$ cat src/rtl/conv_addr_sequencer_pkg.sv
// conv_addr_sequencer_pkg
//   Shared definitions for the conv-layer address sequencer:
//   - FSM state encoding (IDLE / RUN / DONE)
//   - helpers deriving counter widths and the per-output-channel and
//     per-layer weight block sizes from the layer geometry.
package conv_addr_sequencer_pkg;

  typedef enum logic [1:0] {
    ST_IDLE = 2'd0,
    ST_RUN  = 2'd1,
    ST_DONE = 2'd2
  } seq_state_t;

  // Counter width able to hold 0..n-1 (at least one bit).
  function automatic int unsigned cnt_w(input int unsigned n);
    return (n <= 1) ? 1 : $clog2(n);
  endfunction

  // Taps accumulated per output value: K*K*CH.
  function automatic int unsigned taps_per_out(input int unsigned k,
                                               input int unsigned ch);
    return k * k * ch;
  endfunction

  // Weight words for the whole layer: OUT_CH*K*K*CH.
  function automatic int unsigned weights_per_layer(input int unsigned och,
                                                    input int unsigned k,
                                                    input int unsigned ch);
    return och * k * k * ch;
  endfunction

endpackage

$ cat src/rtl/conv_addr_sequencer_loop_counter.sv
// conv_loop_counter
//   Wrap counter used as one level of the conv loop nest.
//   Counts 0..MAX-1 on inc, wraps to 0 and raises carry (combinational,
//   same cycle as the wrapping inc) so the next-outer level can advance.
// Ports
//   clk    in   clock, rising edge
//   reset  in   asynchronous active-low reset
//   clr    in   synchronous clear (priority over inc)
//   inc    in   advance by one
//   count  out  current value
//   carry  out  inc while at MAX-1
module conv_loop_counter #(
  parameter int unsigned MAX = 2,
  parameter int unsigned W   = 1
) (
  input  logic         clk,
  input  logic         reset,
  input  logic         clr,
  input  logic         inc,
  output logic [W-1:0] count,
  output logic         carry
);

  logic at_max;

  assign at_max = (count == W'(MAX - 1));
  assign carry  = inc && at_max;

  always_ff @(posedge clk or negedge reset) begin
    if (!reset) begin
      count <= '0;
    end else if (clr) begin
      count <= '0;
    end else if (inc) begin
      count <= at_max ? '0 : count + W'(1);
    end
  end

endmodule

$ cat src/rtl/conv_addr_sequencer.sv
// conv_addr_sequencer
//   Self-sequencing conv-layer address generator. Walks the loop nest
//   j,k (output pixel), i (output channel), m,n (kernel tap), l (input
//   channel), outer to inner, and emits one {s,w,b,save} tuple per accepted
//   cycle over a valid/ready handshake, flagging padding taps and the
//   first/last tap of each accumulation.
// Configuration
//   CONV_PAD_SKIP_EN : when defined, padding tuples that carry neither first
//                      nor last are consumed internally (out_valid=0) instead
//                      of being emitted.
// Ports
//   clk        in   clock, rising edge
//   reset      in   asynchronous active-low reset
//   start      in   begin a layer sweep (sampled in IDLE only)
//   busy       out  high while sweeping
//   done       out  one-cycle pulse after the final tuple is accepted
//   out_valid  out  tuple valid
//   out_ready  in   consumer accepts tuple
//   s_addr     out  input feature address (0 on padding taps)
//   w_addr     out  weight address
//   b_addr     out  bias address
//   save_addr  out  result address
//   pad        out  tap lies outside the image
//   first      out  first tap of an accumulation
//   last       out  last tap of an accumulation
module conv_addr_sequencer
  import conv_addr_sequencer_pkg::*;
#(
  parameter int unsigned CONV_DIM_IMG    = 32,
  parameter int unsigned CONV_DIM_KERNEL = 5,
  parameter int unsigned CONV_DIM_CH     = 3,
  parameter int unsigned CONV_OUT_CH     = 32,
  parameter int unsigned CONV_DIM_OUT    = 32,
  parameter int unsigned STRIDE          = 1,
  parameter int unsigned PADDING         = 2,
  parameter int unsigned ADDR_W          = 16
) (
  input  logic              clk,
  input  logic              reset,
  input  logic              start,
  output logic              busy,
  output logic              done,
  output logic              out_valid,
  input  logic              out_ready,
  output logic [ADDR_W-1:0] s_addr,
  output logic [ADDR_W-1:0] w_addr,
  output logic [ADDR_W-1:0] b_addr,
  output logic [ADDR_W-1:0] save_addr,
  output logic              pad,
  output logic              first,
  output logic              last
);

  localparam int unsigned JW   = cnt_w(CONV_DIM_OUT);
  localparam int unsigned IW   = cnt_w(CONV_OUT_CH);
  localparam int unsigned MW   = cnt_w(CONV_DIM_KERNEL);
  localparam int unsigned LW   = cnt_w(CONV_DIM_CH);
  localparam int unsigned KKCH = taps_per_out(CONV_DIM_KERNEL, CONV_DIM_CH);
  localparam int unsigned AW2  = ADDR_W + 2;

  seq_state_t state_q, state_d;

  logic          adv;       // step the loop nest
  logic          take;      // load output register with the current tuple
  logic          retire;    // drop out_valid after the final tuple
  logic          gen_done_q;

  logic [JW-1:0] j_cnt, k_cnt;
  logic [IW-1:0] i_cnt;
  logic [MW-1:0] m_cnt, n_cnt;
  logic [LW-1:0] l_cnt;
  logic          l_carry, n_carry, m_carry, i_carry, k_carry, j_carry;
  logic          cnt_clr;

  // ---------------------------------------------------------------------
  // Loop nest: counters hold the coordinates of the next tuple to load.
  // After the final advance every level wraps, so they rest at zero.
  // ---------------------------------------------------------------------
  assign cnt_clr = (state_q == ST_DONE);

  conv_loop_counter #(.MAX(CONV_DIM_CH), .W(LW)) u_l (
    .clk(clk), .reset(reset), .clr(cnt_clr), .inc(adv),
    .count(l_cnt), .carry(l_carry));
  conv_loop_counter #(.MAX(CONV_DIM_KERNEL), .W(MW)) u_n (
    .clk(clk), .reset(reset), .clr(cnt_clr), .inc(l_carry),
    .count(n_cnt), .carry(n_carry));
  conv_loop_counter #(.MAX(CONV_DIM_KERNEL), .W(MW)) u_m (
    .clk(clk), .reset(reset), .clr(cnt_clr), .inc(n_carry),
    .count(m_cnt), .carry(m_carry));
  conv_loop_counter #(.MAX(CONV_OUT_CH), .W(IW)) u_i (
    .clk(clk), .reset(reset), .clr(cnt_clr), .inc(m_carry),
    .count(i_cnt), .carry(i_carry));
  conv_loop_counter #(.MAX(CONV_DIM_OUT), .W(JW)) u_k (
    .clk(clk), .reset(reset), .clr(cnt_clr), .inc(i_carry),
    .count(k_cnt), .carry(k_carry));
  conv_loop_counter #(.MAX(CONV_DIM_OUT), .W(JW)) u_j (
    .clk(clk), .reset(reset), .clr(cnt_clr), .inc(k_carry),
    .count(j_cnt), .carry(j_carry));

  // ---------------------------------------------------------------------
  // Address math for the tuple at the current counter position.
  // ---------------------------------------------------------------------
  logic signed [AW2-1:0] row, col;
  logic [ADDR_W-1:0]     s_d, w_d, b_d, save_d;
  logic                  pad_d, first_d, last_d, emit_d;

  always_comb begin
    row = $signed(AW2'(STRIDE)) * $signed(AW2'(j_cnt))
        + $signed(AW2'(m_cnt)) - $signed(AW2'(PADDING));
    col = $signed(AW2'(STRIDE)) * $signed(AW2'(k_cnt))
        + $signed(AW2'(n_cnt)) - $signed(AW2'(PADDING));

    pad_d = row[AW2-1] || (row >= $signed(AW2'(CONV_DIM_IMG)))
         || col[AW2-1] || (col >= $signed(AW2'(CONV_DIM_IMG)));

    // Low ADDR_W bits of the signed product equal those of the unsigned
    // modular product, so the truncated address is computed directly.
    s_d = pad_d ? '0
        : (row[ADDR_W-1:0] * ADDR_W'(CONV_DIM_IMG) + col[ADDR_W-1:0])
          * ADDR_W'(CONV_DIM_CH) + ADDR_W'(l_cnt);

    w_d = ADDR_W'(i_cnt) * ADDR_W'(KKCH)
        + (ADDR_W'(m_cnt) * ADDR_W'(CONV_DIM_KERNEL) + ADDR_W'(n_cnt))
          * ADDR_W'(CONV_DIM_CH)
        + ADDR_W'(l_cnt);

    b_d = ADDR_W'(i_cnt);

    save_d = ADDR_W'(i_cnt)
           + (ADDR_W'(j_cnt) * ADDR_W'(CONV_DIM_OUT) + ADDR_W'(k_cnt))
             * ADDR_W'(CONV_OUT_CH);

    first_d = (m_cnt == '0) && (n_cnt == '0) && (l_cnt == '0);
    last_d  = (m_cnt == MW'(CONV_DIM_KERNEL - 1))
           && (n_cnt == MW'(CONV_DIM_KERNEL - 1))
           && (l_cnt == LW'(CONV_DIM_CH - 1));

`ifdef CONV_PAD_SKIP_EN
    // Framing taps are always emitted so accumulators still clear/commit.
    emit_d = !(pad_d && !first_d && !last_d);
`else
    emit_d = 1'b1;
`endif
  end

  // ---------------------------------------------------------------------
  // FSM
  // ---------------------------------------------------------------------
  always_ff @(posedge clk or negedge reset) begin
    if (!reset) begin
      state_q <= ST_IDLE;
    end else begin
      state_q <= state_d;
    end
  end

  always_comb begin
    state_d = state_q;
    adv     = 1'b0;
    take    = 1'b0;
    retire  = 1'b0;
    case (state_q)
      ST_IDLE: begin
        if (start) begin
          state_d = ST_RUN;
          adv     = 1'b1;
          take    = 1'b1;
        end
      end
      ST_RUN: begin
        if (!out_valid || out_ready) begin
          if (gen_done_q) begin
            // Every tuple has been loaded; this slot retires the final one.
            retire = 1'b1;
            if (out_valid) begin
              state_d = ST_DONE;
            end
          end else begin
            adv  = 1'b1;
            take = 1'b1;
          end
        end
      end
      ST_DONE: begin
        state_d = ST_IDLE;
      end
      default: begin
        state_d = ST_IDLE;
      end
    endcase
  end

  assign busy = (state_q == ST_RUN);
  assign done = (state_q == ST_DONE);

  // Set when the advance that loads the final tuple wraps the outermost loop.
  always_ff @(posedge clk or negedge reset) begin
    if (!reset) begin
      gen_done_q <= 1'b0;
    end else if (adv && j_carry) begin
      gen_done_q <= 1'b1;
    end else if (state_q != ST_RUN) begin
      gen_done_q <= 1'b0;
    end
  end

  // ---------------------------------------------------------------------
  // Output register: holds while out_valid && !out_ready.
  // ---------------------------------------------------------------------
  always_ff @(posedge clk or negedge reset) begin
    if (!reset) begin
      out_valid <= 1'b0;
      s_addr    <= '0;
      w_addr    <= '0;
      b_addr    <= '0;
      save_addr <= '0;
      pad       <= 1'b0;
      first     <= 1'b0;
      last      <= 1'b0;
    end else if (take) begin
      out_valid <= emit_d;
      s_addr    <= s_d;
      w_addr    <= w_d;
      b_addr    <= b_d;
      save_addr <= save_d;
      pad       <= pad_d;
      first     <= first_d;
      last      <= last_d;
    end else if (retire) begin
      out_valid <= 1'b0;
    end
  end

endmodule
$ cat config.mk
export PLATFORM = ihp-sg13g2
export DESIGN_NAME = conv_addr_sequencer
export DESIGN_NICKNAME = d
export VERILOG_FILES = /design/src/rtl/conv_addr_sequencer_pkg.sv /design/src/rtl/conv_addr_sequencer_loop_counter.sv /design/src/rtl/conv_addr_sequencer.sv
export SDC_FILE = /design/constraint.sdc
export NUM_CORES = 1
export LEC_CHECK = 0
export BUFFER_PORTS_ARGS = -buffer_cell sg13g2_buf_2
export CAP_MARGIN = 10
export CORE_ASPECT_RATIO = 0.7
export CORE_UTILIZATION = 36
export DETAILED_ROUTE_END_ITERATION = 16
export GPL_TIMING_DRIVEN = 0
export MAX_ROUTING_LAYER = Metal4
export PLACE_DENSITY = 0.65
export SYNTH_ARGS = -nofsm -noshare
export SYNTH_HDL_FRONTEND = slang
export SYNTH_SLANG_ARGS = --single-unit
$ cat constraint.sdc
create_clock -name clk -period 4.37 [get_ports clk]
set_clock_uncertainty 0.05 [all_clocks]
set_input_delay 0 -clock clk [delete_from_list [all_inputs] [get_ports clk]]
set_output_delay 0 -clock clk [all_outputs]
set_load 0.03 [all_outputs]
==> qor.txt, run 1 <==
initial core utilization -> 37.2%
layout cell share with drive strength beyond 1 -> 10.9%
non-filler cells, final -> 1,026
first-pass detailed-route iteration total -> 4
Slew Limit Fails -> 0
first-pass GRT wire length -> 41,700 microns
Metal3 WL -> 14,000 microns
CTS buffer count -> 17
Clock Sinks -> 69
Post-CTS Setup Inserts -> 0
detailed-placement wirelength estimate -> 21,800 microns
CTS tree -> done
largest net degree at the start of global routing -> 17
slew at the pin closest to its max-slew limit -> 528 ps
Avg Cell Area, Syn -> 13.1 sq um
Hold Vio Cnt, Final -> 0
sequential fraction of the synthesis area -> 29.9%
fin crit share -> 71.3%
Internal Power -> 2.75 mW
Simple-Gate Fraction of Synth Area -> 25.8%
max-fanout violation count -> 1
wirelength, routed -> 26,700 microns
Die Width -> 247 microns
HP Class -> input port to asynchronous set/reset pin
max-cap viol count -> 0
synthesized area -> 11,300 sq um
IO Pins -> 74
largest family of logic cells by synthesized area -> simple AND/OR/NAND/NOR gates
commonest cells in the netlist -> 92 x o21ai_1, 91 x nand2_1, 81 x xnor2_1
initial antenna violation count -> 0
DR iter-0 viols -> 391
crit path kind -> register to register
min Tclk post-route -> 3110 ps
synthesized instance count -> 861
DR DRC count -> 0
RePlAce Congestion -> 0.579
die area -> 45,200 sq um
All-Layer GR Usage -> 11.0%
worst-skew pair later-pin latency -> 300 ps
Seq cells post-synth -> 69
Top delay family on crit path -> buffers and inverters
failing checks -> max-fanout violations
CP startpoint kind -> register
Layout area overhead -> 17.0%
Arrival @ worst endpoint -> 3210 ps
Worst IR Drop VDD -> 4.14 mV
Sw Ratio -> 40.2%
DR vias/cell -> 6.15
Top FF cell, synth -> dfrbpq_1
static leakage -> 1140 nW
Critical Path RT -> 4470 ps
IO buf count -> 53
Pwr Density -> 348 nW/um^2
part of the power in registers -> 25.5%
WL Metal2 -> 11,900 microns
post-synthesis compound-gate area fraction -> 19.4%
run status -> complete, but fails checks
CP max stage delay -> 250 ps
area fraction of the dominant cell type after synthesis -> 29.9%
final setup fails -> 0
FMAX -> 0.321 GHz
setup_tns -> 0 ps
Combinational Power Share -> 57.3%
Max-slew headroom -> 78.9%
Worst Setup End Kind -> register
most common cell in the netlist -> o21ai_1
DR vias -> 6,311
Detail Route Antenna Nets -> 0
Buf+Inv Stages, Crit Path -> 6
CTS root buffer -> buf_8
H-tree lvl count -> 4
Synth area leaders -> dfrbpq_1 30%, xnor2_1 10%, o21ai_1 7.4%
CTS Buffer Depth -> 2
area leader, netlist -> dfrbpq_1
RSZ-0062 raised after global routing -> false
Placeable Area -> 30,300 sq um
Well-Tap Cells -> 0
cells along the critical path -> buf_8 -> buf_1 -> buf_8 -> buf_1 -> inv_1 -> a221oi_1 -> nor3_1 -> o21ai_1 -> and4_1 -> buf_1 -> xnor2_1 -> xnor2_1 -> xnor2_1 -> and2_1 -> o21ai_1 -> a221oi_1 -> nor4_1 -> a221oi_1
multiplexer share of the synthesized area -> 2.25%
yosys warns -> 1
FP Rows -> 38
clock-pin slew on the worst setup and hold paths -> 30 ps
NumNets Final -> 1,021
Critical Path Slowest Stage Cell -> xnor2_1
Chip Height -> 183 microns
grt ovf -> 0
fraction of synthesized cell area in xor and xnor cells -> 12.5%
Antenna Diode Count -> 0
routed length per placed instance -> 26.0 microns
switching power -> 1.85 mW
Clk pwr share -> 17.2%
fillers -> 1,905
CP Max Fanout -> 8
number of global-route vias before repair -> 6,547
# placed instances -> 996
Synth cell types -> 37
DR WL Metal4 -> 844 microns
[per-stage QoR]
step	total power, mW	instance area [sq um]	hold slack [ps]	util [%]	setup slack, ps
2_1_floorplan	3.16	11400	43.8	-	1990
3_3_place_gp	3.67	11900	130	39.2	1630
3_5_place_dp	3.78	12400	130	40.8	1310
4_1_cts	4.59	13200	40.1	43.5	1340
5_1_grt	4.92	13200	48.6	43.5	1020
6_report	4.60	13200	35.9	43.5	1260
[cell type report]
class | count | area [sq um] | share of cell area, %
Buffer | 101 | 980 | 7.42
Clock buffer | 17 | 749 | 5.67
Clock inverter | 11 | 59.9 | 0.453
Inverter | 27 | 152 | 1.15
Multi-Input combinational cell | 663 | 6770 | 51.3
Sequential cell | 69 | 3380 | 25.6
Tie cell | 20 | 145 | 1.10
Timing Repair Buffer | 118 | 971 | 7.35
[power groups by stage]
stage	Combinational [mW]	Clock, mW	Sequential, mW
after CTS	2.61	0.806	1.17
after global placement	2.49	0	1.18
final	2.63	0.792	1.17
after global routing	2.90	0.833	1.19
after floorplan	1.88	0	1.28
after detailed placement	2.60	0	1.18
[metal layers]
metal / share of wire [%] / track usage [%] / vias to the layer above
Metal1: - / - / 3258
Metal2: 44 / 16.3 / 2870
Metal3: 52 / 15.1 / 183
Metal4: 3.2 / 0.264 / 0
Metal5: 0 / - / -
[path summary, 6_finish.rpt]
check                               end    startpoint  slack, ps  cells past startpoint
setup / recovery              w_addr[9]  u_n.count[2]       1260                     18
hold / removal             u_l.count[0]         reset         40                      2
setup reg to reg              w_addr[9]  u_n.count[2]       1260                     18
hold reg to reg              w_addr[10]    w_addr[10]        230                      2
max in group asynchronous     b_addr[1]         reset       3460                      5
min in group clk             state_q[1]     out_ready        210                      3
[worst register-to-register path: stages (launching register included)]
cell	delay [ps]
dfrbpq_1	180
buf_8	80
buf_1	200
buf_8	140
buf_1	180
inv_1	170
a221oi_1	180
nor3_1	100
o21ai_1	130
and4_1	190
buf_1	150
xnor2_1	220
xnor2_1	150
xnor2_1	250
and2_1	150
o21ai_1	60
a221oi_1	210
nor4_1	90
a221oi_1	110
[timing repair]
action                                  4_1_cts  5_1_grt
resized for setup                             0        0
hold buffers                                  2        0
endpoints found under the setup margin        0        0
hold endpoints to repair                      3        0
[logic make-up (layout without fill, tap and decap cells)]
logic type      Yosys count  after routing
buf+inv                 128            274
simple gates            337            337
xor+xnor                 97             97
compound gates          215            215
mux                      14             14
other cells               1             20
flops                    69             69
[flip-flops by register name, indices dropped and copies added (netlist names)]
name	cells
u_j.count	5
first	1
last	1
pad	1
u_n.count	3
b_addr	4
save_addr	11
w_addr	12
u_k.count	5
state_q	2
out_valid	1
u_i.count	5
u_l.count	2
u_m.count	3
s_addr	12
gen_done_q	1
[cell usage in the layout, fill, tap and decap left out, types with 32 or more instances in the layout]
cell and count:
xnor2_1 81, dfrbpq_1 69, o21ai_1 92, nand2_1 91, a21oi_1 62, buf_2 69
nor3_1 32, buf_1 131, nor2_1 64, inv_1 35, nand3_1 33
No activity file was read; power rests on OpenSTA's default activity.
==> run 2: changes to the inputs <==
==> constraint.sdc (replaced) <==
create_clock -name clk -period 3.11 [get_ports clk]
set_clock_uncertainty 0.05 [all_clocks]
set_input_delay 0 -clock clk [delete_from_list [all_inputs] [get_ports clk]]
set_output_delay 0 -clock clk [all_outputs]
set_load 0.03 [all_outputs]
==> qor.txt, run 2 (synthesis gave the netlist of run 1 again) <==
CTS buffer count -> 17
fin crit share -> 95.6%
first-pass GRT wire length -> 41,700 microns
min Tclk post-route -> 2970 ps
initial core utilization -> 37.2%
largest registers -> s_addr x12, w_addr x12, save_addr x11
commonest non-fill, non-tap cell in the layout -> buf_1
Clock Sinks -> 69
worst-skew pair later-pin latency -> 300 ps
first-pass detailed-route iteration total -> 4
Slew Limit Fails -> 0
H-tree lvl count -> 4
Metal3 WL -> 14,000 microns
Chip Height -> 183 microns
switching power -> 2.62 mW
RSZ-0062 raised after global routing -> true
Internal Power -> 3.88 mW
static leakage -> 1140 nW
# placed instances -> 996
Final Util -> 43.7%
Detail Route Antenna Nets -> 0
Antenna Diode Count -> 0
initial antenna violation count -> 0
total design power -> 6.50 mW
fillers -> 1,901
Critical Path Slowest Stage Cell -> a221oi_1
CTS tree -> done
Critical Path RT -> 3210 ps
run status -> complete, but fails checks
WL Metal2 -> 12,100 microns
DR vias -> 6,313
Clk pwr share -> 17.1%
Max-slew headroom -> 79.3%
most frequent cells in the layout -> 133 x buf_1, 92 x o21ai_1, 91 x nand2_1
DR vias/cell -> 6.13
Worst Setup End Kind -> register
FP Rows -> 38
slew at the pin closest to its max-slew limit -> 520 ps
wirelength, routed -> 26,800 microns
final worst slack -> 136 ps
non-filler cells, final -> 1,030
CP Max Fanout -> 8
Crit path top cell by count -> a221oi_1
Die Width -> 247 microns
max-cap viol count -> 0
CTS root buffer -> buf_8
grt ovf -> 0
Placeable Area -> 30,300 sq um
NumNets Final -> 1,025
IO Pins -> 74
Pwr Density -> 490 nW/um^2
CP startpoint kind -> register
Arrival @ worst endpoint -> 3080 ps
All-Layer GR Usage -> 11.0%
die area -> 45,200 sq um
Placement Setup Slack -> 48.3 ps
Layout area overhead -> 17.5%
number of global-route vias before repair -> 6,547
routed length per placed instance -> 26.1 microns
largest net degree at the start of global routing -> 17
part of the power in registers -> 25.3%
CTS Buffer Depth -> 2
Well-Tap Cells -> 0
clock-pin slew on the worst setup and hold paths -> 30 ps
crit path kind -> register to register
DR DRC count -> 0
DR iter-0 viols -> 402
HP Class -> input port to asynchronous set/reset pin
CP max stage delay -> 260 ps
max-fanout violation count -> 1
cells along the critical path -> buf_8 -> buf_2 -> buf_8 -> buf_1 -> a21oi_1 -> o21ai_1 -> and3_1 -> a21oi_1 -> or2_1 -> a221oi_1 -> or2_1 -> nand3_1 -> a221oi_1 -> buf_2 -> a221oi_1 -> or2_1 -> mux2_1 -> a221oi_1
Worst IR Drop VDD -> 5.41 mV
IO buf count -> 53
Buf+Inv Stages, Crit Path -> 5
Top delay family on crit path -> compound AO/OA/AOI/OAI gates
RePlAce Congestion -> 0.579
FMAX -> 0.336 GHz
final setup fails -> 0
layout cell share with drive strength beyond 1 -> 11.4%
Hold Vio Cnt, Final -> 0
DR WL Metal4 -> 745 microns
detailed-placement wirelength estimate -> 21,800 microns
Sw Ratio -> 40.3%
Combinational Power Share -> 57.5%
failing checks -> max-fanout violations
[run 2: cell types whose count changed in the layout (fill, tap and decap cells not counted), sizes merged]
cell,previous run,this run
buf,234,238
[run 2: per-stage QoR]
stage	hold WS, ps	TNS, ps	area [sq um]
after floorplan	43.8	0	11400
after global placement	130	0	11900
after detailed placement	130	0	12400
after CTS	40.1	0	13200
after global routing	48.6	-77.7	13300
final	36.3	0	13300
[run 2: area by class of cell]
type	instances	area, sq um	share of cell area (%)
plain buffers	101	980	7.39
clock buffers	17	749	5.65
clock inverters	11	59.9	0.451
inverters	27	154	1.16
multi-input cells	663	6790	51.2
flip-flops and latches	69	3380	25.5
tie cells	20	145	1.09
repair buffers	122	1000	7.57
[run 2: worst reg2reg max path, stage by stage, from the launching register on]
cell	delay, ps
dfrbpq_1	180
buf_8	80
buf_2	140
buf_8	110
buf_1	190
a21oi_1	120
o21ai_1	150
and3_1	160
a21oi_1	100
or2_1	150
a221oi_1	260
or2_1	170
nand3_1	130
a221oi_1	180
buf_2	150
a221oi_1	90
or2_1	160
mux2_1	140
a221oi_1	130
[run 2: power by group through the flow]
stage / Clock (mW) / Combinational [mW] / Sequential [mW]
floorplan: 0 / 2.64 / 1.80
global route: 1.17 / 4.11 / 1.67
finish: 1.11 / 3.74 / 1.65
detailed placement: 0 / 3.65 / 1.66
CTS: 1.13 / 3.66 / 1.65
global placement: 0 / 3.50 / 1.66
[run 2: final timing paths]
path                       slack, ps  cells past startpoint         start      endpoint
setup / recovery                 140                     18  u_n.count[2]     w_addr[9]
hold / removal                    40                      2         reset  u_l.count[0]
setup reg to reg                 140                     18  u_n.count[2]     w_addr[9]
hold reg to reg                  230                      2    w_addr[10]    w_addr[10]
max in group asynchronous       2200                      5         reset     b_addr[1]
min in group clk                 210                      3     out_ready    state_q[1]
[run 2: metal layers]
layer / GRT usage, % / vias to the layer above / share of wire (%)
Metal4: 0.264 / 0 / 2.8
Metal1: - / 3267 / -
Metal5: - / - / 0
Metal3: 15.1 / 169 / 52
Metal2: 16.3 / 2877 / 45
[run 2: timing repair]
| action | in CTS | in global routing |
|---|---|---|
| resized for setup | 0 | 5 |
| hold buffers | 2 | 0 |
| endpoints found under the setup margin | 0 | 10 |
| hold endpoints to repair | 3 | 0 |
| setup buffers | 0 | 4 |
==> run 3: changes to the inputs <==
--- a/config.mk
+++ b/config.mk
@@ -13,6 +13,7 @@
 export GPL_TIMING_DRIVEN = 0
 export MAX_ROUTING_LAYER = Metal4
 export PLACE_DENSITY = 0.65
+export RECOVER_POWER = 25
 export SYNTH_ARGS = -nofsm -noshare
 export SYNTH_HDL_FRONTEND = slang
 export SYNTH_SLANG_ARGS = --single-unit
==> qor.txt, run 3 (synthesis gave the netlist of run 1 again) <==
FMAX -> 0.334 GHz
DR iter-0 viols -> 382
H-tree lvl count -> 4
NumNets Final -> 1,025
Worst Setup End Kind -> register
fillers -> 1,907
RSZ-0062 raised after global routing -> true
Chip Height -> 183 microns
initial antenna violation count -> 0
DR DRC count -> 0
Crit path top cell by count -> a221oi_1
clock-pin slew on the worst setup and hold paths -> 30 ps
HP Class -> input port to asynchronous set/reset pin
Clock Sinks -> 69
CTS buffer count -> 17
DR vias -> 6,304
Well-Tap Cells -> 0
CTS root buffer -> buf_8
Layout area overhead -> 17.2%
crit path kind -> register to register
Detail Route Antenna Nets -> 0
fin crit share -> 96.3%
run status -> complete, but fails checks
Placeable Area -> 30,300 sq um
grt ovf -> 0
routed length per placed instance -> 26.0 microns
max-cap viol count -> 0
slew at the pin closest to its max-slew limit -> 523 ps
Pwr Density -> 490 nW/um^2
failing checks -> max-fanout violations
static leakage -> 1140 nW
CP startpoint kind -> register
IO Pins -> 74
first-pass detailed-route iteration total -> 4
DR vias/cell -> 6.12
initial core utilization -> 37.2%
die area -> 45,200 sq um
Hold Vio Cnt, Final -> 0
Critical Path Slowest Stage Cell -> a221oi_1
CTS tree -> done
CTS Buffer Depth -> 2
IO buf count -> 53
largest net degree at the start of global routing -> 17
number of global-route vias before repair -> 6,547
layout cell share with drive strength beyond 1 -> 9.90%
Antenna Diode Count -> 0
CP max stage delay -> 270 ps
cell area after layout -> 13,200 sq um
Placement Cell Area -> 12,400 sq um
commonest non-fill, non-tap cell in the layout -> buf_1
Metal3 Use GR -> 15.1%
most frequent cells in the layout -> 148 x buf_1, 92 x o21ai_1, 91 x nand2_1
max-fanout violation count -> 1
RePlAce Congestion -> 0.579
gr busiest metal -> Metal2
CP Max Fanout -> 8
Metal2 Use GR -> 16.3%
Worst IR Drop VDD -> 5.41 mV
setup_tns -> 0 ps
detailed-placement wirelength estimate -> 21,800 microns
Critical Path RT -> 3210 ps
Die Width -> 247 microns
Max-slew headroom -> 79.1%
final setup fails -> 0
Slew Limit Fails -> 0
cells along the critical path -> buf_8 -> buf_2 -> buf_8 -> buf_1 -> a21oi_1 -> o21ai_1 -> and3_1 -> a21oi_1 -> or2_1 -> a221oi_1 -> or2_1 -> nand3_1 -> a221oi_1 -> buf_2 -> nand2_2 -> a221oi_1 -> nor4_1 -> a221oi_1
FP Rows -> 38
wirelength, routed -> 26,800 microns
Arrival @ worst endpoint -> 3090 ps
worst-skew pair later-pin latency -> 300 ps
All-Layer GR Usage -> 11.0%
first-pass GRT wire length -> 41,700 microns
Metal4 Use GR -> 0.264%
largest registers -> s_addr x12, w_addr x12, save_addr x11
min Tclk post-route -> 2990 ps
-- run 3: changes by cell type in the layout (fill, tap and decap cells not counted) --
cell,before,now
buf_1,133,148
buf_2,71,56
-- run 3: repair_timing --
item / 4_1_cts / 5_1_grt
endpoints found under the hold margin: 3 / 0
setup buffers: 0 / 4
hold buffers: 2 / 0
setup endpoints to repair: 0 / 10
gates resized for setup: 0 / 5
-- run 3: final timing paths --
check                        startpoint           end  slack [ps]  cells after the start
hold / removal                    reset  u_l.count[0]          90                      2
min in group clk              out_ready    state_q[1]         210                      3
setup / recovery           u_n.count[2]     w_addr[9]         120                     18
hold reg to reg              w_addr[10]    w_addr[10]         230                      2
max in group asynchronous         reset     b_addr[1]        2150                      5
setup reg to reg           u_n.count[2]     w_addr[9]         120                     18
-- run 3: power by group --
part | internal [mW] | switching (mW) | total [mW]
Combinational | 1.52 | 2.21 | 3.73
Clock | 0.779 | 0.334 | 1.11
Sequential | 1.57 | 0.0738 | 1.65
Total | 3.87 | 2.61 | 6.49
-- run 3: layer usage --
layer / vias to the layer above / routed length, microns
Metal4: 0 / 731
Metal3: 167 / 14000
Metal2: 2869 / 12000
Metal5: - / 0
Metal1: 3268 / -
-- run 3: layout make-up --
class                      instances  area, sq um  share of cell area, %
multi-input combinational        663         6790                   51.3
sequential                        69         3380                   25.5
buffer                           101          980                   7.40
timing repair buffer             122          976                   7.38
clock buffer                      17          749                   5.66
inverter                          27          154                   1.17
tie                               20          145                   1.10
clock inverter                    11         59.9                  0.452
-- run 3: worst max-delay path, delay by kind of cell (launching register included) --
kind | cells | cell delay [ps]
flops | 1 | 180
simple gates | 6 | 780
compound gates | 7 | 1170
buf+inv | 5 | 670
-- run 3: stage by stage --
stage	power [mW]	util [%]	worst slack [ps]	hold slack, ps	std cells
6_report	6.49	43.6	116	87.4	1030
5_1_grt	6.93	43.6	-77.7	120	1030
4_1_cts	6.44	43.5	75.4	40.1	1026
3_5_place_dp	5.31	40.8	48.3	130	996
3_3_place_gp	5.15	39.2	370	130	933
2_1_floorplan	4.44	-	730	43.8	880
